Note: the PDK is modified. The flow below ran on IHP SG13G2 with a modified .lib file, in which the cells' delays, pin capacitances and power were randomly rescaled. The results are therefore not those of the original IHP SG13G2. The other PDK files (.lef, .gds, wire RC) are unchanged.

--- src/rtl/fv_req_arbiter.sv ---
// fv_req_arbiter: holds one FV fetch request per PE, grants round-robin into the FV FIFO.
// Define FV_REQ_STALL_CNT_EN to add the stall_cnt output.
module fv_req_arbiter #(
  parameter int NUM_PE = 4,
  parameter int ADDR_W = 8,
  parameter int MAX_FV_NUM = 256,
  localparam int TAG_W = $clog2(NUM_PE),
  localparam int NFV_W = $clog2(MAX_FV_NUM)
) (
  input  logic                     clk,
  input  logic                     reset,
  input  logic [NFV_W-1:0]         Num_FV,
  input  logic [NUM_PE-1:0]        req_valid,
  input  logic [NUM_PE*ADDR_W-1:0] req_addr,
  output logic [NUM_PE-1:0]        req_ready,
  input  logic                     fifo_wfull,
  output logic                     out_valid,
  output logic [TAG_W-1:0]         out_pe_tag,
  output logic [ADDR_W-1:0]        out_fv_addr,
  output logic                     err_oob,
  output logic [TAG_W-1:0]         err_pe_tag
`ifdef FV_REQ_STALL_CNT_EN
  ,
  output logic [15:0]              stall_cnt
`endif
);
  localparam int CW = ADDR_W > NFV_W ? ADDR_W : NFV_W;
  logic [NUM_PE-1:0] pending, in_range;
  logic [ADDR_W-1:0] addr_q [NUM_PE];
  logic [TAG_W-1:0] rr_ptr, g;
  logic any_pend;
  assign any_pend = |pending;
  assign req_ready = ~pending;
  assign out_valid = any_pend && !fifo_wfull;
  assign out_pe_tag = g;
  assign out_fv_addr = any_pend ? addr_q[g] : '0;
  // descending scan so the pending PE closest to rr_ptr wins
  always_comb begin
    g = '0;
    for (int k = NUM_PE - 1; k >= 0; k--)
      if (pending[rr_ptr + TAG_W'(k)]) g = rr_ptr + TAG_W'(k);
    for (int i = 0; i < NUM_PE; i++)
      in_range[i] = CW'(req_addr[i*ADDR_W +: ADDR_W]) < CW'(Num_FV);
  end
  // descending loop so the lowest-index PE wins a simultaneous first error
  always_ff @(posedge clk or posedge reset)
    if (reset) begin
      pending <= '0;
      rr_ptr <= '0;
      err_oob <= 1'b0;
      err_pe_tag <= '0;
      for (int i = 0; i < NUM_PE; i++) addr_q[i] <= '0;
    end else begin
      if (out_valid) rr_ptr <= g + 1'b1;
      for (int i = NUM_PE - 1; i >= 0; i--) begin
        if (out_valid && g == TAG_W'(i)) pending[i] <= 1'b0;
        else if (req_valid[i] && !pending[i] && in_range[i]) begin
          pending[i] <= 1'b1;
          addr_q[i] <= req_addr[i*ADDR_W +: ADDR_W];
        end
        if (req_valid[i] && !pending[i] && !in_range[i] && !err_oob) begin
          err_oob <= 1'b1;
          err_pe_tag <= TAG_W'(i);
        end
      end
    end
`ifdef FV_REQ_STALL_CNT_EN
  always_ff @(posedge clk or posedge reset)
    if (reset) stall_cnt <= '0;
    else if (any_pend && fifo_wfull && stall_cnt != 16'hFFFF) stall_cnt <= stall_cnt + 16'd1;
`endif
endmodule

--- config.mk ---
export PLATFORM = ihp-sg13g2
export DESIGN_NAME = fv_req_arbiter
export DESIGN_NICKNAME = d
export VERILOG_FILES = /design/src/rtl/fv_req_arbiter.sv
export SDC_FILE = /design/constraint.sdc
export NUM_CORES = 1
export LEC_CHECK = 0
export ABC_CLOCK_PERIOD_IN_PS = 1100
export CAP_MARGIN = 20
export CORE_MARGIN = 20
export CORE_UTILIZATION = 40
export CTS_BUF_LIST = sg13g2_buf_2
export CTS_CLUSTER_SIZE = 6
export DETAILED_ROUTE_END_ITERATION = 8
export DONT_BUFFER_PORTS = 1
export GPL_ROUTABILITY_DRIVEN = 0
export LIB_FILES = /design/modified/sg13g2_stdcell_typ_1p20V_25C.lib
export PLACE_DENSITY = 0.56
export SETUP_SLACK_MARGIN = 0.15
export SYNTH_ARGS = -nofsm -noshare
export SYNTH_HDL_FRONTEND = slang
export SYNTH_SLANG_ARGS = --single-unit
--- constraint.sdc ---
create_clock -name clk -period 1.1 [get_ports clk]
set_clock_uncertainty 0.1 [all_clocks]
set_input_delay 0.055 -clock clk [delete_from_list [all_inputs] [get_ports clk]]
set_output_delay 0.055 -clock clk [all_outputs]
set_load 0.005 [all_outputs]
--- ihp-sg13g2_excerpts/config.mk ---
# From ihp-sg13g2/config.mk (excerpt)
# The design's config.mk overrides what is set with ?=.
export DONT_USE_CELLS += \
sg13g2_lgcp_1 \
sg13g2_sighold \
sg13g2_slgcp_1 \
sg13g2_dfrbp_2
export IO_PLACER_V ?= Metal2
export IO_PLACER_H ?= Metal3
export MIN_ROUTING_LAYER    ?= Metal2
export MAX_ROUTING_LAYER    ?= Metal5
--- ihp-sg13g2_excerpts/tech.lef ---
# From ihp-sg13g2/lef/sg13g2_tech.lef (excerpt)
LAYER Metal2
  TYPE ROUTING ;
  DIRECTION VERTICAL ;
  PITCH 0.48 ;
  WIDTH 0.20 ;
END Metal2
LAYER Metal3
  TYPE ROUTING ;
  DIRECTION HORIZONTAL ;
  PITCH 0.42 ;
  WIDTH 0.20 ;
END Metal3
LAYER Metal4
  TYPE ROUTING ;
  DIRECTION VERTICAL ;
  PITCH 0.48 ;
  WIDTH 0.20 ;
END Metal4
LAYER Metal5
  TYPE ROUTING ;
  DIRECTION HORIZONTAL ;
  PITCH 0.42 ;
  WIDTH 0.20 ;
END Metal5
# From ihp-sg13g2/lef/sg13g2_stdcell.lef (excerpt)
SITE CoreSite
  CLASS CORE ;
  SIZE 0.48 BY 3.78 ;
END CoreSite
--- ihp-sg13g2_excerpts/setRC.tcl ---
# From ihp-sg13g2/setRC.tcl (excerpt)
# kohm/um and pF/um, for estimates until the routed wires are extracted.
set_layer_rc -layer Metal2 -resistance 2.53519E-03 -capacitance 1.69121E-04
set_layer_rc -layer Metal3 -resistance 1.54329E-03 -capacitance 1.82832E-04
set_layer_rc -layer Metal4 -resistance 6.31424E-04 -capacitance 1.66454E-04
set_layer_rc -layer Metal5 -resistance 6.84051E-04 -capacitance 8.57431E-05
set_wire_rc -signal -resistance 2.07259E-03 -capacitance 1.73072E-04
set_wire_rc -clock -resistance 2.48603E-03 -capacitance 1.44812E-04
--- ihp-sg13g2_excerpts/modified/cells.lib ---
/* Modified .lib (not the original IHP SG13G2 values) */
/* An excerpt, not the whole library; the values are the modified ones that the flow read. It holds,
   for a selection of cell families, the type with the most instances after synthesis (run 1). Some
   cells of the worst setup path after layout (run 1) are included. Delay tables are given for some
   arcs of that path, cut to the rows and columns near its slews and loads. Where several tables fit
   an arc's edges, the slowest sets its delay; tables that set no delay on this path are left out.
   Further tables are examples, with their first few index points only. Everything else is left out.
   */
/* /design/modified/sg13g2_stdcell_typ_1p20V_25C.lib (modified) */
library (sg13g2_stdcell_typ_1p20V_25C) {
  delay_model : table_lookup;
  capacitive_load_unit (1,pf);
  leakage_power_unit : "1pW";
  time_unit : "1ns";
  voltage_unit : "1V";
  input_threshold_pct_fall : 50;
  input_threshold_pct_rise : 50;
  nom_voltage : 1.2;
  output_threshold_pct_fall : 50;
  output_threshold_pct_rise : 50;
  slew_lower_threshold_pct_fall : 20;
  slew_lower_threshold_pct_rise : 20;
  slew_upper_threshold_pct_fall : 80;
  slew_upper_threshold_pct_rise : 80;
  power_lut_template (POWER_7x7ds1) {
    variable_1 : input_transition_time;
    variable_2 : total_output_net_capacitance;
  }
  lu_table_template (TIMING_DELAY_7x7ds1) {
    variable_1 : input_net_transition;
    variable_2 : total_output_net_capacitance;
  }
  power_lut_template (passive_POWER_7x1ds1) {
    variable_1 : input_transition_time;
  }
  cell (sg13g2_a221oi_1) {
    area : 14.5152;
    pin (Y) {
      direction : "output";
      function : "!((A1*A2)+(B1*B2)+C1)";
      max_capacitance : 0.3;
      timing () {
        related_pin : "A1";
        timing_sense : negative_unate;
        timing_type : combinational;
        when : "(A2 * B1 * !B2 * !C1)";
        cell_rise (TIMING_DELAY_7x7ds1) {
          index_1 ("0.0186, 0.0966");
          index_2 ("0.001, 0.0234, 0.039");
          values ( \
            "0.0950431, 0.273541, 0.39598", \
            "0.120272, 0.300642, 0.423385" \
          );
        }
      }
    }
    pin (A1) {
      direction : "input";
      capacitance : 0.00237324;
    }
    pin (A2) {
      direction : "input";
      capacitance : 0.00240198;
    }
    pin (B1) {
      direction : "input";
      capacitance : 0.00233962;
    }
    pin (B2) {
      direction : "input";
      capacitance : 0.00241647;
    }
    pin (C1) {
      direction : "input";
      capacitance : 0.00228472;
    }
  }
  cell (sg13g2_a22oi_1) {
    area : 10.8486;
    cell_leakage_power : 63.8779;
    pin (Y) {
      direction : "output";
      function : "!((A1*A2)+(B1*B2))";
      max_capacitance : 0.3;
    }
    pin (A1) {
      direction : "input";
      capacitance : 0.00248289;
    }
    pin (A2) {
      direction : "input";
      capacitance : 0.00247655;
    }
    pin (B1) {
      direction : "input";
      capacitance : 0.0024303;
    }
    pin (B2) {
      direction : "input";
      capacitance : 0.00241231;
    }
  }
  cell (sg13g2_and2_1) {
    area : 9.072;
    cell_leakage_power : 49.5396;
    pin (X) {
      direction : "output";
      function : "(A*B)";
      max_capacitance : 0.3;
      timing () {
        related_pin : "A";
        timing_sense : positive_unate;
        timing_type : combinational;
        cell_rise (TIMING_DELAY_7x7ds1) {
          index_1 ("0.0186, 0.0966");
          index_2 ("0.001, 0.0234");
          values ( \
            "0.0457453, 0.0932066", \
            "0.0679562, 0.116089" \
          );
        }
      }
    }
    pin (A) {
      direction : "input";
      capacitance : 0.00254256;
    }
    pin (B) {
      direction : "input";
      capacitance : 0.00253612;
    }
  }
  cell (sg13g2_buf_2) {
    area : 9.072;
    cell_leakage_power : 116.189;
    pin (X) {
      direction : "output";
      function : "A";
      max_capacitance : 0.6;
      timing () {
        related_pin : "A";
        timing_sense : positive_unate;
        timing_type : combinational;
        cell_rise (TIMING_DELAY_7x7ds1) {
          index_1 ("0.174, 0.3294");
          index_2 ("0.001, 0.0468, 0.078");
          values ( \
            "0.135393, 0.218993, 0.269345", \
            "0.175711, 0.264175, 0.313706" \
          );
        }
      }
    }
    pin (A) {
      direction : "input";
      capacitance : 0.00235733;
    }
  }
  cell (sg13g2_dfrbpq_1) {
    area : 48.9888;
    cell_leakage_power : 245.048;
    pin (Q) {
      direction : "output";
      function : "IQ";
      max_capacitance : 0.3;
    }
    pin (CLK) {
      direction : "input";
      capacitance : 0.00185569;
      internal_power () {
        rise_power (passive_POWER_7x1ds1) {
          index_1 ("0.0186, 0.0966, 0.174");
          values ( \
            "0.00905838, 0.00874161, 0.00876326" \
          );
        }
      }
    }
    pin (D) {
      direction : "input";
      capacitance : 0.000951145;
    }
    pin (RESET_B) {
      direction : "input";
      capacitance : 0.00340806;
    }
    ff (IQ,IQN) {
      clear : "RESET_B'";
      clocked_on : "CLK";
      next_state : "D";
    }
  }
  cell (sg13g2_dfrbpq_2) {
    area : 50.8032;
    pin (Q) {
      direction : "output";
      function : "IQ";
      max_capacitance : 0.6;
      timing () {
        related_pin : "CLK";
        timing_sense : non_unate;
        timing_type : rising_edge;
        cell_fall (TIMING_DELAY_7x7ds1) {
          index_1 ("0.0186, 0.0966");
          index_2 ("0.001, 0.0468, 0.078");
          values ( \
            "0.191815, 0.263544, 0.303862", \
            "0.235029, 0.306675, 0.347037" \
          );
        }
      }
    }
    pin (CLK) {
      direction : "input";
      capacitance : 0.00186197;
    }
    pin (D) {
      direction : "input";
      capacitance : 0.000953598;
    }
    pin (RESET_B) {
      direction : "input";
      capacitance : 0.00343758;
    }
    ff (IQ,IQN) {
      clear : "RESET_B'";
      clocked_on : "CLK";
      next_state : "D";
    }
  }
  cell (sg13g2_inv_1) {
    area : 5.4432;
    cell_leakage_power : 30.8716;
    pin (Y) {
      direction : "output";
      function : "!(A)";
      max_capacitance : 0.3;
      timing () {
        related_pin : "A";
        timing_sense : negative_unate;
        timing_type : combinational;
        cell_rise (TIMING_DELAY_7x7ds1) {
          index_1 ("0.0186, 0.0966, 0.174");
          index_2 ("0.001, 0.0234");
          values ( \
            "0.0178913, 0.0738603", \
            "0.0346551, 0.11082", \
            "0.0430296, 0.140096" \
          );
        }
      }
    }
    pin (A) {
      direction : "input";
      capacitance : 0.00243733;
    }
  }
  cell (sg13g2_mux2_1) {
    area : 18.144;
    cell_leakage_power : 147.803;
    pin (X) {
      direction : "output";
      function : "(!S*A0)+(S*A1)";
      max_capacitance : 0.3;
      internal_power () {
        related_pin : "S";
        rise_power (POWER_7x7ds1) {
          index_1 ("0.0186, 0.0966, 0.174");
          index_2 ("0.001, 0.0234, 0.039");
          values ( \
            "0.00717065, 0.00747132, 0.00749305", \
            "0.00709849, 0.00738392, 0.00743005", \
            "0.00707384, 0.00730334, 0.007352" \
          );
        }
      }
    }
    pin (A0) {
      direction : "input";
      capacitance : 0.00191858;
    }
    pin (A1) {
      direction : "input";
      capacitance : 0.00199038;
    }
    pin (S) {
      direction : "input";
      capacitance : 0.00348471;
    }
  }
  cell (sg13g2_mux4_1) {
    area : 38.1024;
    pin (X) {
      direction : "output";
      function : "(A0*(!S0*!S1))+(A1*(S0*!S1))+(A2*(!S0*S1))+(A3*(S0*S1))";
      max_capacitance : 0.3;
      timing () {
        related_pin : "S0";
        timing_sense : negative_unate;
        timing_type : combinational;
        when : "(A2 * !A3 * S1)";
        cell_fall (TIMING_DELAY_7x7ds1) {
          index_1 ("0.0186, 0.0966");
          index_2 ("0.001, 0.0234, 0.039");
          values ( \
            "0.210422, 0.297841, 0.341285", \
            "0.253182, 0.340449, 0.38401" \
          );
        }
      }
    }
    pin (A0) {
      direction : "input";
      capacitance : 0.00191986;
    }
    pin (A1) {
      direction : "input";
      capacitance : 0.00190422;
    }
    pin (A2) {
      direction : "input";
      capacitance : 0.00191892;
    }
    pin (A3) {
      direction : "input";
      capacitance : 0.00196154;
    }
    pin (S0) {
      direction : "input";
      capacitance : 0.00569166;
    }
    pin (S1) {
      direction : "input";
      capacitance : 0.00346245;
    }
  }
  cell (sg13g2_nand2_1) {
    area : 7.2576;
    pin (Y) {
      direction : "output";
      function : "!(A*B)";
      max_capacitance : 0.3;
      timing () {
        related_pin : "A";
        timing_sense : negative_unate;
        timing_type : combinational;
        cell_rise (TIMING_DELAY_7x7ds1) {
          index_1 ("0.0186, 0.0966");
          index_2 ("0.001, 0.0234");
          values ( \
            "0.0184016, 0.0703568", \
            "0.0354015, 0.104906" \
          );
        }
      }
    }
    pin (A) {
      direction : "input";
      capacitance : 0.0023376;
    }
    pin (B) {
      direction : "input";
      capacitance : 0.00241228;
    }
  }
  cell (sg13g2_nand2b_1) {
    area : 9.072;
    cell_leakage_power : 54.0196;
    pin (Y) {
      direction : "output";
      function : "!(!A_N*B)";
      max_capacitance : 0.3;
    }
    pin (A_N) {
      direction : "input";
      capacitance : 0.00181617;
    }
    pin (B) {
      direction : "input";
      capacitance : 0.00245055;
    }
  }
  cell (sg13g2_nor2b_1) {
    area : 9.072;
    cell_leakage_power : 79.4574;
    pin (Y) {
      direction : "output";
      function : "!(A+!B_N)";
      max_capacitance : 0.3;
      timing () {
        related_pin : "B_N";
        timing_sense : positive_unate;
        timing_type : combinational;
        cell_fall (TIMING_DELAY_7x7ds1) {
          index_1 ("0.0186, 0.0966");
          index_2 ("0.001, 0.0234");
          values ( \
            "0.0489108, 0.0937228", \
            "0.0766288, 0.122421" \
          );
        }
      }
    }
    pin (A) {
      direction : "input";
      capacitance : 0.0020172;
    }
    pin (B_N) {
      direction : "input";
      capacitance : 0.00156349;
    }
  }
  cell (sg13g2_o21ai_1) {
    area : 9.072;
    cell_leakage_power : 46.8568;
    pin (Y) {
      direction : "output";
      function : "!((A1+A2)*B1)";
      max_capacitance : 0.3;
      timing () {
        related_pin : "B1";
        timing_sense : negative_unate;
        timing_type : combinational;
        when : "(!A1 * A2)";
        cell_fall (TIMING_DELAY_7x7ds1) {
          index_1 ("0.0186, 0.0966");
          index_2 ("0.001, 0.0234");
          values ( \
            "0.0198461, 0.0815237", \
            "0.0333572, 0.107188" \
          );
        }
      }
      internal_power () {
        related_pin : "B1";
        rise_power (POWER_7x7ds1) {
          index_1 ("0.0186, 0.0966");
          index_2 ("0.001, 0.0234");
          values ( \
            "0.0017434, 0.00227209", \
            "0.00158552, 0.00202911" \
          );
        }
      }
    }
    pin (A1) {
      direction : "input";
      capacitance : 0.00337155;
    }
    pin (A2) {
      direction : "input";
      capacitance : 0.0033406;
    }
    pin (B1) {
      direction : "input";
      capacitance : 0.00320963;
    }
  }
  cell (sg13g2_or4_1) {
    area : 14.5152;
    cell_leakage_power : 47.1614;
    pin (X) {
      direction : "output";
      function : "(A+B+C+D)";
      max_capacitance : 0.3;
      timing () {
        related_pin : "A";
        timing_sense : positive_unate;
        timing_type : combinational;
        cell_rise (TIMING_DELAY_7x7ds1) {
          index_1 ("0.0186, 0.0966");
          index_2 ("0.001, 0.0234, 0.039");
          values ( \
            "0.078358, 0.159142, 0.210396", \
            "0.128331, 0.208937, 0.260209" \
          );
        }
      }
    }
    pin (A) {
      direction : "input";
      capacitance : 0.00199264;
    }
    pin (B) {
      direction : "input";
      capacitance : 0.00192281;
    }
    pin (C) {
      direction : "input";
      capacitance : 0.00189758;
    }
    pin (D) {
      direction : "input";
      capacitance : 0.00183436;
    }
  }
  cell (sg13g2_xor2_1) {
    area : 14.5152;
    cell_leakage_power : 131.22;
    pin (X) {
      direction : "output";
      function : "(A^B)";
      max_capacitance : 0.3;
      timing () {
        related_pin : "A";
        timing_sense : non_unate;
        timing_type : combinational;
        cell_rise (TIMING_DELAY_7x7ds1) {
          index_1 ("0.0186, 0.0966, 0.174");
          index_2 ("0.001, 0.0234");
          values ( \
            "0.0634243, 0.20592", \
            "0.0943268, 0.241668", \
            "0.113238, 0.27176" \
          );
        }
      }
    }
    pin (A) {
      direction : "input";
      capacitance : 0.00384933;
    }
    pin (B) {
      direction : "input";
      capacitance : 0.00344086;
    }
  }
}
# results with the modified .lib
## Word level (Yosys, flattened, before mapping)

Cells that the tools add are included.

- Flip-flop bits (word level): 41
- Bits of input ports: 47
- Output and inout port bits: 18
- Word-level logic and storage cells: 107

- $add $sub $neg: 4
- Order comparisons: 9
- Eq/ne operators: 3
- Multiplexer cells: 32
- Bitwise logic cells: 6
- Reduce and logical (&&, ||, !) cells: 42

Operators with widths:

| cell | count |
|---|---|
| $lt A8 B8 Y1 | 4 |
| $mux W8 | 3 |
| $logic_and A1 B1 Y1 | 21 |
| $bmux W8 S2 | 1 |
| $mux W1 | 16 |
| $mux W2 | 8 |
| $lt A2 B3 Y1 const B | 4 |
| $logic_not A1 Y1 | 10 |
| $bmux W1 S2 | 4 |
| $reduce_and A2 Y1 | 4 |
| $reduce_bool A2 Y1 | 4 |
| $add A2 B1 Y2 const B | 2 |
| $add A2 B2 Y2 const B | 2 |
| $eq A2 B2 Y1 const B | 2 |
| $not A1 Y1 | 4 |
| $not A4 Y4 | 1 |
| $reduce_bool A4 Y1 | 1 |
| $reduce_or A4 Y1 | 1 |
| $ge A3 B3 Y1 const B | 1 |
| $not A2 Y3 | 1 |
| $eq A2 B1 Y1 const B | 1 |
| $logic_not A2 Y1 | 1 |

## Logic depth before layout (Yosys ltp)

Gate-level depths: netlist (run 1).

- Depth in word-level cells: 12
- Gate-level depth with buffers: 8
- Gate-level depth less buffers: 7

## Worst setup path before layout (run 1)

No wires, ideal clock.

- Kind: reg-to-reg
- From: register pending[0]
- To: register rr_ptr[1]
- Setup time: 0.144 ns
- Arrival: 0.892 ns
- Required time: 0.856 ns
- Setup slack: -0.036 ns
- Cell stages (with the launch flop): 8
- Path buffers: 2
- Path through: dfrbpq_1 > inv_1 > o21ai_1 > a221oi_1 > buf_1 > buf_2 > xor2_1 > a21oi_1

- Longest elaborated chain between the ends: 7
- Elaborated cells on any way between the ends: 15

RTL lines:

| element | RTL line | RTL |
|---|---|---|
| from (decl) | 28 | `logic [NUM_PE-1:0] pending, in_range;` |
| from (signal assigned) | 48 | `pending <= '0;` |
| from (signal, indexed assignment) | 56 | `if (out_valid && g == TAG_W'(i)) pending[i] <= 1'b0;` |
| from (signal, indexed assignment) | 58 | `pending[i] <= 1'b1;` |
| $bmux W1 S2 | 41 | `if (pending[rr_ptr + TAG_W'(k)]) g = rr_ptr + TAG_W'(k);` |
| $mux W1 (implied by the code) | 41 |  |
| $mux W2 (3 in series) | 41 |  |
| $mux W2 * | 41 |  |
| named net out_pe_tag[0] | 18 | `output logic [TAG_W-1:0] out_pe_tag,` |
| $add A2 B1 Y2 * | 54 | `if (out_valid) rr_ptr <= g + 1'b1;` |
| to (signal assigned) | 54 |  |
| to (decl) | 30 | `logic [TAG_W-1:0] rr_ptr, g;` |

The timed path passes the listed nets; every way through them passes the cells marked *. The select of a mux whose other input is x is not followed.
A chain may end at the register's enable or synchronous reset.

## Final worst setup path (run 1)

- From: register rr_ptr[1]
- To: output out_fv_addr[0]

- Longest elaborated chain between the ends: 12
- Elaborated cells on any way between the ends: 20

RTL lines:

| element | RTL line | RTL |
|---|---|---|
| $add A2 B2 Y2 | 41 |  |
| $bmux W1 S2 | 41 |  |
| $mux W1 (implied by the code) | 41 |  |
| $mux W2 (3 in series) | 41 |  |
| $mux W2 * | 41 |  |
| $not A2 Y3 (implied by the code) * | 36 | `assign out_fv_addr = any_pend ? addr_q[g] : '0;` |
| $bmux W8 S2 * | 36 |  |
| $mux W8 (implied by the code) * (2 in series) | 36 |  |
| $mux W8 * | 36 |  |
| to (decl) | 19 | `output logic [ADDR_W-1:0] out_fv_addr,` |

Mark *: on every way between the ends. The rest lies on a longest branch, timed or not. The select of a mux whose other input is x is not followed.

## The excerpt's cells in the synthesized netlist (run 1)

Instances and area:

| library cell | count | total area (um^2) |
|---|---|---|
| dfrbpq_1 | 41 | 2008.5 |
| mux2_1 | 32 | 580.6 |
| inv_1 | 29 | 157.9 |
| o21ai_1 | 22 | 199.6 |
| nand2b_1 | 20 | 181.4 |
| nor2b_1 | 20 | 181.4 |
| nand2_1 | 17 | 123.4 |
| a22oi_1 | 10 | 108.5 |
| mux4_1 | 8 | 304.8 |
| a221oi_1 | 8 | 116.1 |
| xor2_1 | 3 | 43.5 |
| buf_2 | 3 | 27.2 |
| and2_1 | 2 | 18.1 |
| or4_1 | 1 | 14.5 |
| types not in the excerpt (15) | 49 | 489.9 |
| total | 265 | 4555.6 |

## Cell delays on the worst setup path of the routed design (run 1)

Extracted parasitics: loads include the wires, and delays are computed at the effective capacitance, not at the whole load.

- Kind: reg-to-output
- Clock arrival at the launching flip-flop: 0.2863 ns

Arcs:

| library cell | pins | edge in and out | input wire delay (ns) | input slew (ns) | output load (pF) | cell delay (ns) | output arrival (ns) |
|---|---|---|---|---|---|---|---|
| dfrbpq_2 | CLK -> Q | rise -> fall | 0.0000 | 0.0609 | 0.0287 | 0.2583 | 0.5446 |
| nand2_1 | A -> Y | fall -> rise | 0.0005 | 0.0650 | 0.0050 | 0.0396 | 0.5846 |
| o21ai_1 | B1 -> Y | rise -> fall | 0.0000 | 0.0315 | 0.0032 | 0.0284 | 0.6130 |
| a221oi_1 | A1 -> Y | fall -> rise | 0.0000 | 0.0290 | 0.0131 | 0.1952 | 0.8082 |
| buf_2 | A -> X | rise -> rise | 0.0002 | 0.1984 | 0.0344 | 0.2028 | 1.0112 |
| mux4_1 | S0 -> X | rise -> fall | 0.0009 | 0.0952 | 0.0018 | 0.2554 | 1.2676 |
| nor2b_1 | B_N -> Y | fall -> fall | 0.0000 | 0.0376 | 0.0086 | 0.0709 | 1.3384 |

- Arrival: 1.3386 ns
- Required time: 0.9450 ns
- Setup slack: -0.3936 ns

# results with the modified .lib
==> results of run 1 <==
## power groups by stage
stage / Clock (mW) / Combinational [mW] / Sequential [mW]
detailed placement: 0 / 2.35 / 2.69
finish: 0.613 / 3.11 / 2.67
global route: 0.675 / 3.34 / 2.72
CTS: 0.621 / 2.81 / 2.66
global placement: 0 / 2.34 / 2.68
floorplan: 0 / 1.65 / 2.58
## layer usage
metal   share of wire  routed length (um)
Metal2           0.51                5946
Metal3           0.46                5394
Metal4          0.025                 287
Metal5              0                   0
## state kept, by name, summed over array words and instances (netlist names)
name and cells:
addr_q 32, pending 4, err_pe_tag 2, rr_ptr 2, err_oob 1
## final cells by class
type,instances,share of cell area
repair buffers,99,0.2261
clock buffers,16,0.02364
flip-flops and latches,41,0.3286
multi-input cells,190,0.3936
inverters,29,0.02807
## cells by family after synthesis
family,synth area share
compound gates,0.1369
xor+xnor,0.009559
buf+inv,0.04381
flops,0.4409
mux,0.1944
simple gates,0.1744
## repair_timing
| action | CTS | global route |
|---|---|---|
| endpoints found under the hold margin | 42 | 0 |
| gates resized for setup | 26 | 19 |
| setup endpoints to repair | 50 | 53 |
| setup buffers | 11 | 7 |
| pin swaps | 4 | 9 |
| cloned | 0 | 0 |
| hold buffers | 39 | 0 |
## how the worst max path moves through the flow
stage	endpoint	slack, ns	depth (start not counted)
after global routing	out_fv_addr[1]	-0.49	7
after global placement	addr_q[10]	-0.07	7
after floorplan	rr_ptr[1]	0.08	7
after detailed placement	out_fv_addr[6]	-0.08	7
final	out_fv_addr[0]	-0.39	6
after CTS	out_fv_addr[4]	-0.39	6
## worst max-delay path, stage by stage (launching register included)
cell	delay (ns)
dfrbpq_2	0.26
nand2_1	0.04
o21ai_1	0.03
a221oi_1	0.20
buf_2	0.20
mux4_1	0.26
nor2b_1	0.07
## per-stage QoR
stage          std cells  setup TNS (ns)    util  setup WS (ns)  instance area [um2]
2_1_floorplan        265               0       -        0.08242                 4598
3_3_place_gp         302         -0.9238  0.4588       -0.06741                 4990
3_5_place_dp         302          -1.007  0.4588       -0.07646                 4990
4_1_cts              368          -3.711  0.5499        -0.3923                 5980
5_1_grt              375          -6.120  0.5646        -0.4855                 6140
6_report             375          -4.342  0.5646        -0.3935                 6140
## cells in the mapped netlist, drive strengths merged, types with 2 or more instances
library cell / count / area share
mux2: 32 / 0.13
mux4: 8 / 0.067
buf: 5 / 0.0092
nand4: 3 / 0.0072
nor2b: 20 / 0.040
and2: 2 / 0.0040
a21o: 7 / 0.020
inv: 29 / 0.035
a21oi: 11 / 0.024
xor2: 3 / 0.0096
nor4: 2 / 0.0072
a221oi: 8 / 0.025
o21ai: 22 / 0.044
nor2: 10 / 0.016
nand3: 5 / 0.010
a22oi: 10 / 0.024
dfrbpq: 41 / 0.44
nand2b: 20 / 0.040
nand2: 18 / 0.029
or2: 2 / 0.0044
nor3: 4 / 0.0080
## placed cells by master, fill, tap and decap left out, types with 5 or more instances in the layout
master	n
a21o_1	7
o21ai_1	22
buf_1	32
a22oi_1	10
nor2b_1	12
nor2b_2	8
nand3_1	5
nand2b_1	20
inv_1	25
mux2_1	32
mux4_1	8
dlygate4sd3_1	38
buf_8	18
dfrbpq_2	5
buf_2	25
dfrbpq_1	36
nor2_1	9
a21oi_1	7
nand2_1	14
a221oi_1	8
==> results.ini, run 1 <==
[route]
via_total_after_detailed_routing=2300
drt_wl_total_mm=11.63
drtAntennaViolNets=0
avgRoutedWirePerCell_um=31.01
avgViaCountPerCell=6.133
dr.pass1.iters=4
drcViolationCount=0
drt_iter0_markers=105

[worst_setup_path]
rr_startpoint=rr_ptr[1]
r2r_slack_ns=-0.13
cp_data_arrival_time_ns=1.34
cp-startpoint=rr_ptr[1]
setup.worst_path.class=flip-flop to primary output
crit_required_ns=0.94
crit_path_start_kind=flip-flop
ff2ff_path_depth=7
cp_max_fo=7
worstSetupEndpointType=primary output
worst_r2r_endpoint=rr_ptr[1]

[final_layout]
share_of_post_route_cells_with_drive_strength_above_1=0.2000
regArea_um2=2018
multi_input_comb_area_um2=2417
diodes=0
syn2layout_area_growth_pct=34.77
num-nets-final=417
fill_cells=583

[synthesis]
syn-cell-area_um2=4556
seq_area_frac_synth=0.4409
synth_top_flop_cell=dfrbpq_1
syn_avg_cell_area_um2=17.19
ys_seq_elements=41
yosysUniqueCellTypes=29
netlist_instances=265
synth-warning-count=1
syn_nets=312

[sta]
worst_slew_pin_slew_ns=0.2233
final_number_of_setup_violating_endpoints=25
grt_setup_unrepaired=true
drv_fanout=0
layout_min_cycle_time_ns=1.494
final-hold-violation-count=0
timing.max_slew.rel_slack=0.9109
max_freq_mhz=669.5
setup_slack_ns=-0.3935
timing.hold.ws_ns=0.01896
finalMaxSlewViolations=0
post-route-period-util=1.358

[power_and_ir_drop]
power.sequential.fraction=0.418
p_leak_nw=152.1
power.share.clock=0.096
totalPowerFinal_mw=6.388
net-switching-power_mw=1.604
power_report.internal_total_mw=4.784
swShare=0.2511
powerDensity_nw_per_um2=1040
max-vdd-ir-drop_mv=10.05
power.share.combinational=0.487

[grt]
global_route_total_usage_across_every_layer=0.07468
routing_layer_with_the_top_usage_in_global_route=Metal2
maximum_number_of_pins_on_one_net_before_global_route_repair=14
global_route.usage.metal3=0.1233
global_route.usage.metal2=0.1824
first_global_vias=2415
grt.overflow.total=0
grt_pass1_wl_mm=17.38
grt_antenna_before_repair=0
groute.layer.metal4.usage=0

[clock_network]
clkSlewWorstSetupHoldPaths_ns=0.08
cts_tree=built
clock_path_buffers=2
clkLatencyLatePin_ns=0.30
cts-buffers-inserted=9
clock_tree.htree_level_count=3
cts-root-buf=buf_2
cts_sink_cnt=41

[placement]
number_of_input_and_output_port_buffers_inserted=0
hpwl_mm=8.887

[outcome]
status=finished, violations left
violations=negative setup slack

[floorplanning]
starting_density_of_the_core=0.4189
floorplan.rows=27
io_pins=65
tap-cell-count=0
fp.dieW_um=146.7
fp.dieArea_um2=21530
die_h_um=146.7
core-area_um2=10880

[min_path]
worst_hold_path_type=primary input to flip-flop
worstHoldStart=Num_FV[6]
min_path_cells=4
worst_hold_path.endpoint=addr_q[23]

[flow_run]
max_capacitance_violation_count=0

No activity file was read; power rests on OpenSTA's default activity.
==> run 2: changes to the inputs <==
--- a/config.mk
+++ b/config.mk
@@ -7,7 +7,8 @@
 export LEC_CHECK = 0
 export ABC_CLOCK_PERIOD_IN_PS = 1100
 export CAP_MARGIN = 20
-export CORE_MARGIN = 20
+export CORE_ASPECT_RATIO = 1.5
+export CORE_MARGIN = 25
 export CORE_UTILIZATION = 40
 export CTS_BUF_LIST = sg13g2_buf_2
 export CTS_CLUSTER_SIZE = 6
@@ -15,7 +16,7 @@
 export DONT_BUFFER_PORTS = 1
 export GPL_ROUTABILITY_DRIVEN = 0
 export LIB_FILES = /design/modified/sg13g2_stdcell_typ_1p20V_25C.lib
-export PLACE_DENSITY = 0.56
+export PLACE_DENSITY = 0.59
 export SETUP_SLACK_MARGIN = 0.15
 export SYNTH_ARGS = -nofsm -noshare
 export SYNTH_HDL_FRONTEND = slang
# results with the modified .lib
==> results.ini, run 2 (same netlist as run 1, synthesis figures left out) <==
[outcome]
status=finished, violations left
violations=negative setup slack

[route]
avgRoutedWirePerCell_um=33.88  ; +9.3%
drtAntennaViolNets=0  ; unchanged
route.layer.metal2.wl_mm=6.821  ; +15%
via_total_after_detailed_routing=2338  ; +1.7%
dr.pass1.iters=4  ; unchanged
drt_iter0_markers=158  ; +50%
dr_wl_metal3_mm=5.048  ; -6.4%
avgViaCountPerCell=6.388  ; +4.2%
wl_metal4_um=530  ; +85%
routed.top_layer=Metal4
drcViolationCount=0  ; unchanged
drt_wl_total_mm=12.40  ; +6.6%

[floorplanning]
floorplan.rows=34  ; +26%
io_pins=65  ; unchanged
tap-cell-count=0  ; unchanged
die_h_um=180.7  ; +23%
starting_density_of_the_core=0.4103  ; -0.008625
core-area_um2=11100  ; +2.1%
fp.dieArea_um2=24780  ; +15%
fp.dieW_um=137.1  ; -6.5%

[clock_network]
cts-buffers-inserted=9  ; unchanged
cts-root-buf=buf_2
clkSlewWorstSetupHoldPaths_ns=0.07  ; about the same
clock_tree.htree_level_count=3  ; unchanged
cts_tree=built
clkLatencyLatePin_ns=0.30  ; about the same
cts_sink_cnt=41  ; unchanged
clock_path_buffers=2  ; unchanged

[final_layout]
regMostFlops=addr_q
most_common_cell_after_layout_fill_and_taps_aside=dfrbpq_1
num-nets-final=408  ; -2.2%
diodes=0  ; unchanged
share_of_post_route_cells_with_drive_strength_above_1=0.1913  ; -0.008743
syn2layout_area_growth_pct=33.01
most-common-layout-cells=36 x dfrbpq_1, 35 x dlygate4sd3_1, 32 x mux2_1
reg_top3=addr_q (32), pending (4)
largest_register_ff_count=32  ; unchanged
post-route-util=0.5458  ; -0.01881
fill_cells=625  ; +7.2%
finalNonFillerCells=366  ; -2.4%

[sta]
drv_fanout=0  ; unchanged
worst_slew_pin_slew_ns=0.2306  ; +0.007211 ns
setup_slack_ns=-0.3348  ; +0.05878 ns
final_number_of_setup_violating_endpoints=17  ; -32%
post-route-period-util=1.304  ; -0.05344
grt_setup_unrepaired=true
max_freq_mhz=697.0  ; +4.1%
layout_min_cycle_time_ns=1.435  ; -0.05878 ns
timing.max_slew.rel_slack=0.9081  ; -0.002876
finalMaxSlewViolations=0  ; unchanged
timing.hold.ws_ns=0.01130  ; -0.007658 ns
final-hold-violation-count=0  ; unchanged

[worst_setup_path]
crit_required_ns=0.94  ; about the same
cp_max_fo=6  ; -1
crit_path_start_kind=flip-flop
worstSetupEndpointType=primary output
cp_data_arrival_time_ns=1.28  ; -0.06 ns
setup.worst_path.class=flip-flop to primary output

[grt]
grt_pass1_wl_mm=18.34  ; +5.5%
grt_antenna_before_repair=0  ; unchanged
grt.overflow.total=0  ; unchanged
global_route_total_usage_across_every_layer=0.06837  ; -0.006311
maximum_number_of_pins_on_one_net_before_global_route_repair=13  ; -1
first_global_vias=2440  ; +1.0%

[flow_run]
max_capacitance_violation_count=0  ; unchanged

[min_path]
worst_hold_path_type=primary input to flip-flop

[placement]
hpwl_mm=9.409  ; +5.9%
number_of_input_and_output_port_buffers_inserted=0  ; unchanged
placedCellCount=294  ; -2.6%
pre_cts_ws_ns=-0.04520  ; +0.03126 ns

[power_and_ir_drop]
max-vdd-ir-drop_mv=6.872  ; -32%
p_leak_nw=158.1  ; +3.9%
powerDensity_nw_per_um2=1053  ; +1.2%

[run 2: metrics by stage]
| step | power, mW | instance area, um2 | TNS, ns |
|---|---|---|---|
| after global routing | 6.730 | 6060 | -5.191 |
| after detailed placement | 5.033 | 4912 | -0.3033 |
| after CTS | 5.979 | 5857 | -4.451 |
| final | 6.382 | 6060 | -3.500 |
| after floorplan | 4.231 | 4598 | 0 |
| after global placement | 5.008 | 4912 | -0.2423 |
[run 2: per-layer routing]
layer | vias up | track usage
Metal5 | - | 0
Metal4 | 0 | 0.002886
Metal3 | 63 | 0.09997
Metal2 | 1096 | 0.1802
Metal1 | 1179 | -
[run 2: what timing repair did]
| action | in CTS | in global routing |
|---|---|---|
| setup endpoints to repair | 34 | 51 |
| setup buffers | 11 | 4 |
| pin swaps | 0 | 6 |
| hold buffers | 40 | 1 |
| hold endpoints to repair | 44 | 1 |
| gates resized for setup | 18 | 33 |
[run 2: path summary, 6_finish.rpt]
| check | start | to | slack (ns) | cells after the start |
|---|---|---|---|---|
| max in group asynchronous | reset | addr_q[14] | 0.24 | 3 |
| min in group asynchronous | reset | err_pe_tag[0] | 0.37 | 2 |
| worst min register to register | rr_ptr[0] | rr_ptr[0] | 0.21 | 2 |
| worst min-delay path | Num_FV[3] | err_pe_tag[0] | 0.01 | 6 |
| worst max-delay path | pending[0] | out_fv_addr[0] | -0.33 | 6 |
| worst max register to register | pending[0] | rr_ptr[1] | -0.20 | 10 |
[run 2: power breakdown]
group          internal (mW)  total [mW]  switching [mW]
logic                   2.06        3.10            1.04
clock network          0.308       0.598           0.290
registers               2.42        2.68           0.261
total                   4.79        6.38            1.59
[run 2: critical path, stage by stage (launching register included)]
cell and delay [ns]:
dfrbpq_2 0.26, inv_2 0.04, o21ai_1 0.04, a221oi_1 0.17, buf_8 0.16, mux4_1 0.24, nor2b_1 0.07
[run 2: layout make-up]
| class | instances | area, um2 | area share |
|---|---|---|---|
| Clock buffer | 16 | 145.2 | 0.02395 |
| Inverter | 29 | 177.8 | 0.02934 |
| Multi-Input combinational cell | 190 | 2397 | 0.3955 |
| Timing Repair Buffer | 90 | 1323 | 0.2183 |
| Sequential cell | 41 | 2018 | 0.3329 |
==> run 3: changes to the inputs <==
--- a/config.mk
+++ b/config.mk
@@ -18,6 +18,7 @@
 export LIB_FILES = /design/modified/sg13g2_stdcell_typ_1p20V_25C.lib
 export PLACE_DENSITY = 0.59
 export SETUP_SLACK_MARGIN = 0.15
+export SKIP_CTS_REPAIR_TIMING = 1
 export SYNTH_ARGS = -nofsm -noshare
 export SYNTH_HDL_FRONTEND = slang
 export SYNTH_SLANG_ARGS = --single-unit
# results with the modified .lib
==> results.ini, run 3 (same netlist as run 1, synthesis figures left out) <==
[clock_network]
clock_path_buffers=2  ; unchanged
clock_tree.htree_level_count=3  ; unchanged
cts_tree=built
cts-root-buf=buf_2
clkSlewWorstSetupHoldPaths_ns=0.07  ; about the same
cts_sink_cnt=41  ; unchanged
clkLatencyLatePin_ns=0.30  ; about the same
cts-buffers-inserted=9  ; unchanged

[placement]
number_of_input_and_output_port_buffers_inserted=0  ; unchanged
pre_cts_ws_ns=-0.04520  ; unchanged
hpwl_mm=9.409  ; unchanged

[worst_setup_path]
cp-startpoint=rr_ptr[1]
crit_required_ns=0.94  ; about the same
crit_path_start_kind=flip-flop
setup.worst_path.class=flip-flop to primary output
ff2ff_path_depth=7  ; -3
r2r_slack_ns=-0.05  ; +0.15 ns
rr_startpoint=rr_ptr[1]
worstSetupEndpointType=primary output
crit_end=out_fv_addr[0]
worst_r2r_endpoint=rr_ptr[1]
cp_data_arrival_time_ns=1.29  ; about the same
cp_max_fo=7  ; +1

[floorplanning]
io_pins=65  ; unchanged
fp.dieW_um=137.1  ; unchanged
fp.dieArea_um2=24780  ; unchanged
die_h_um=180.7  ; unchanged
tap-cell-count=0  ; unchanged
starting_density_of_the_core=0.4103  ; unchanged
core-area_um2=11100  ; unchanged
floorplan.rows=34  ; unchanged

[outcome]
status=finished, violations left
violations=negative setup slack

[final_layout]
diodes=0  ; unchanged
most_common_cell_after_layout_fill_and_taps_aside=dlygate4sd3_1
share_of_post_route_cells_with_drive_strength_above_1=0.1801  ; -0.01120
most-common-layout-cells=40 x dlygate4sd3_1, 36 x dfrbpq_1, 32 x mux2_1
reg_top3=addr_q (32), pending (4)
num-nets-final=403  ; -1.2%
syn2layout_area_growth_pct=30.86
largest_register_ff_count=32  ; unchanged
regMostFlops=addr_q

[sta]
final-hold-violation-count=0  ; unchanged
worst_slew_pin_slew_ns=0.2238  ; -0.006746 ns
grt_setup_unrepaired=true
drv_fanout=0  ; unchanged
timing.max_slew.rel_slack=0.9107  ; +0.002691
timing.hold.ws_ns=0.006413  ; -0.004891 ns
final_number_of_setup_violating_endpoints=40  ; +23
layout_min_cycle_time_ns=1.444  ; +0.008969 ns
setup_slack_ns=-0.3437  ; -0.008969 ns
post-route-period-util=1.312  ; +0.008154
finalMaxSlewViolations=0  ; unchanged
max_freq_mhz=692.7  ; -0.62%

[flow_run]
max_capacitance_violation_count=0  ; unchanged

[grt]
global_route.usage.metal3=0.09315  ; -0.006823
grt_pass1_wl_mm=16.88  ; -7.9%
maximum_number_of_pins_on_one_net_before_global_route_repair=14  ; +1
grt.overflow.total=0  ; unchanged
global_route_total_usage_across_every_layer=0.06372  ; -0.004655
routing_layer_with_the_top_usage_in_global_route=Metal2
first_global_vias=2164  ; -11%
groute.layer.metal4.usage=0  ; -0.002886
global_route.usage.metal2=0.1706  ; -0.009560
grt_antenna_before_repair=0  ; unchanged

[route]
avgRoutedWirePerCell_um=34.17  ; +0.85%
drt_iter0_markers=178  ; +13%
drtAntennaViolNets=0  ; unchanged
drt_wl_total_mm=12.34  ; -0.52%
avgViaCountPerCell=6.330  ; -0.91%
via_total_after_detailed_routing=2285  ; -2.3%
dr.pass1.iters=4  ; unchanged
drcViolationCount=0  ; unchanged

[power_and_ir_drop]
max-vdd-ir-drop_mv=7.940  ; +16%
powerDensity_nw_per_um2=1045  ; -0.77%
p_leak_nw=160.1  ; +1.2%

[min_path]
worst_hold_path_type=primary input to flip-flop

[run 3: worst min path at each step]
stage / start / to / slack [ns] / cells past startpoint
2_1_floorplan: fifo_wfull / out_valid / 0.05 / 1
3_3_place_gp: req_addr[15] / addr_q[23] / 0.09 / 2
3_5_place_dp: req_valid[1] / pending[1] / 0.08 / 2
4_1_cts: req_valid[1] / pending[1] / -0.25 / 2
5_1_grt: req_addr[7] / err_pe_tag[0] / -0.005 / 5
6_report: req_addr[7] / err_pe_tag[0] / 0.006 / 5
[run 3: power breakdown]
group | total, mW | internal [mW] | switching (mW)
sequential | 2.68 | 2.42 | 0.260
combinational | 2.95 | 1.94 | 1.01
clock | 0.598 | 0.308 | 0.290
total | 6.23 | 4.66 | 1.57
[run 3: stage by stage]
stage	setup TNS (ns)	total power, mW	cell area, um2	util	std cells
after floorplan	0	4.231	4598	-	265
after global routing	-7.386	6.589	5962	0.5369	361
after detailed placement	-0.3033	5.033	4912	0.4423	294
after CTS	-3.476	5.627	5057	0.4554	310
final	-4.708	6.230	5962	0.5369	361
after global placement	-0.2423	5.008	4912	0.4423	294
[run 3: layer usage]
metal,part of all wire,up-vias,wire length (um)
Metal1,-,1170,-
Metal5,0,-,0
Metal2,0.55,1055,6811
Metal3,0.41,60,5010
Metal4,0.042,0,514
[run 3: critical path, cell delays in order, from the launching register on]
cell and delay [ns]:
dfrbpq_2 0.27, nand2_1 0.04, o21ai_1 0.03, a221oi_1 0.18, buf_8 0.16, mux4_1 0.24, nor2b_1 0.07
[run 3: area by class of cell]
cell class | count | area [um2]
flip-flops and latches | 41 | 2018
multi-input cells | 190 | 2397
inverters | 29 | 174.2
repair buffers | 85 | 1228
fillers | 626 | 5142
clock buffers | 16 | 145.2
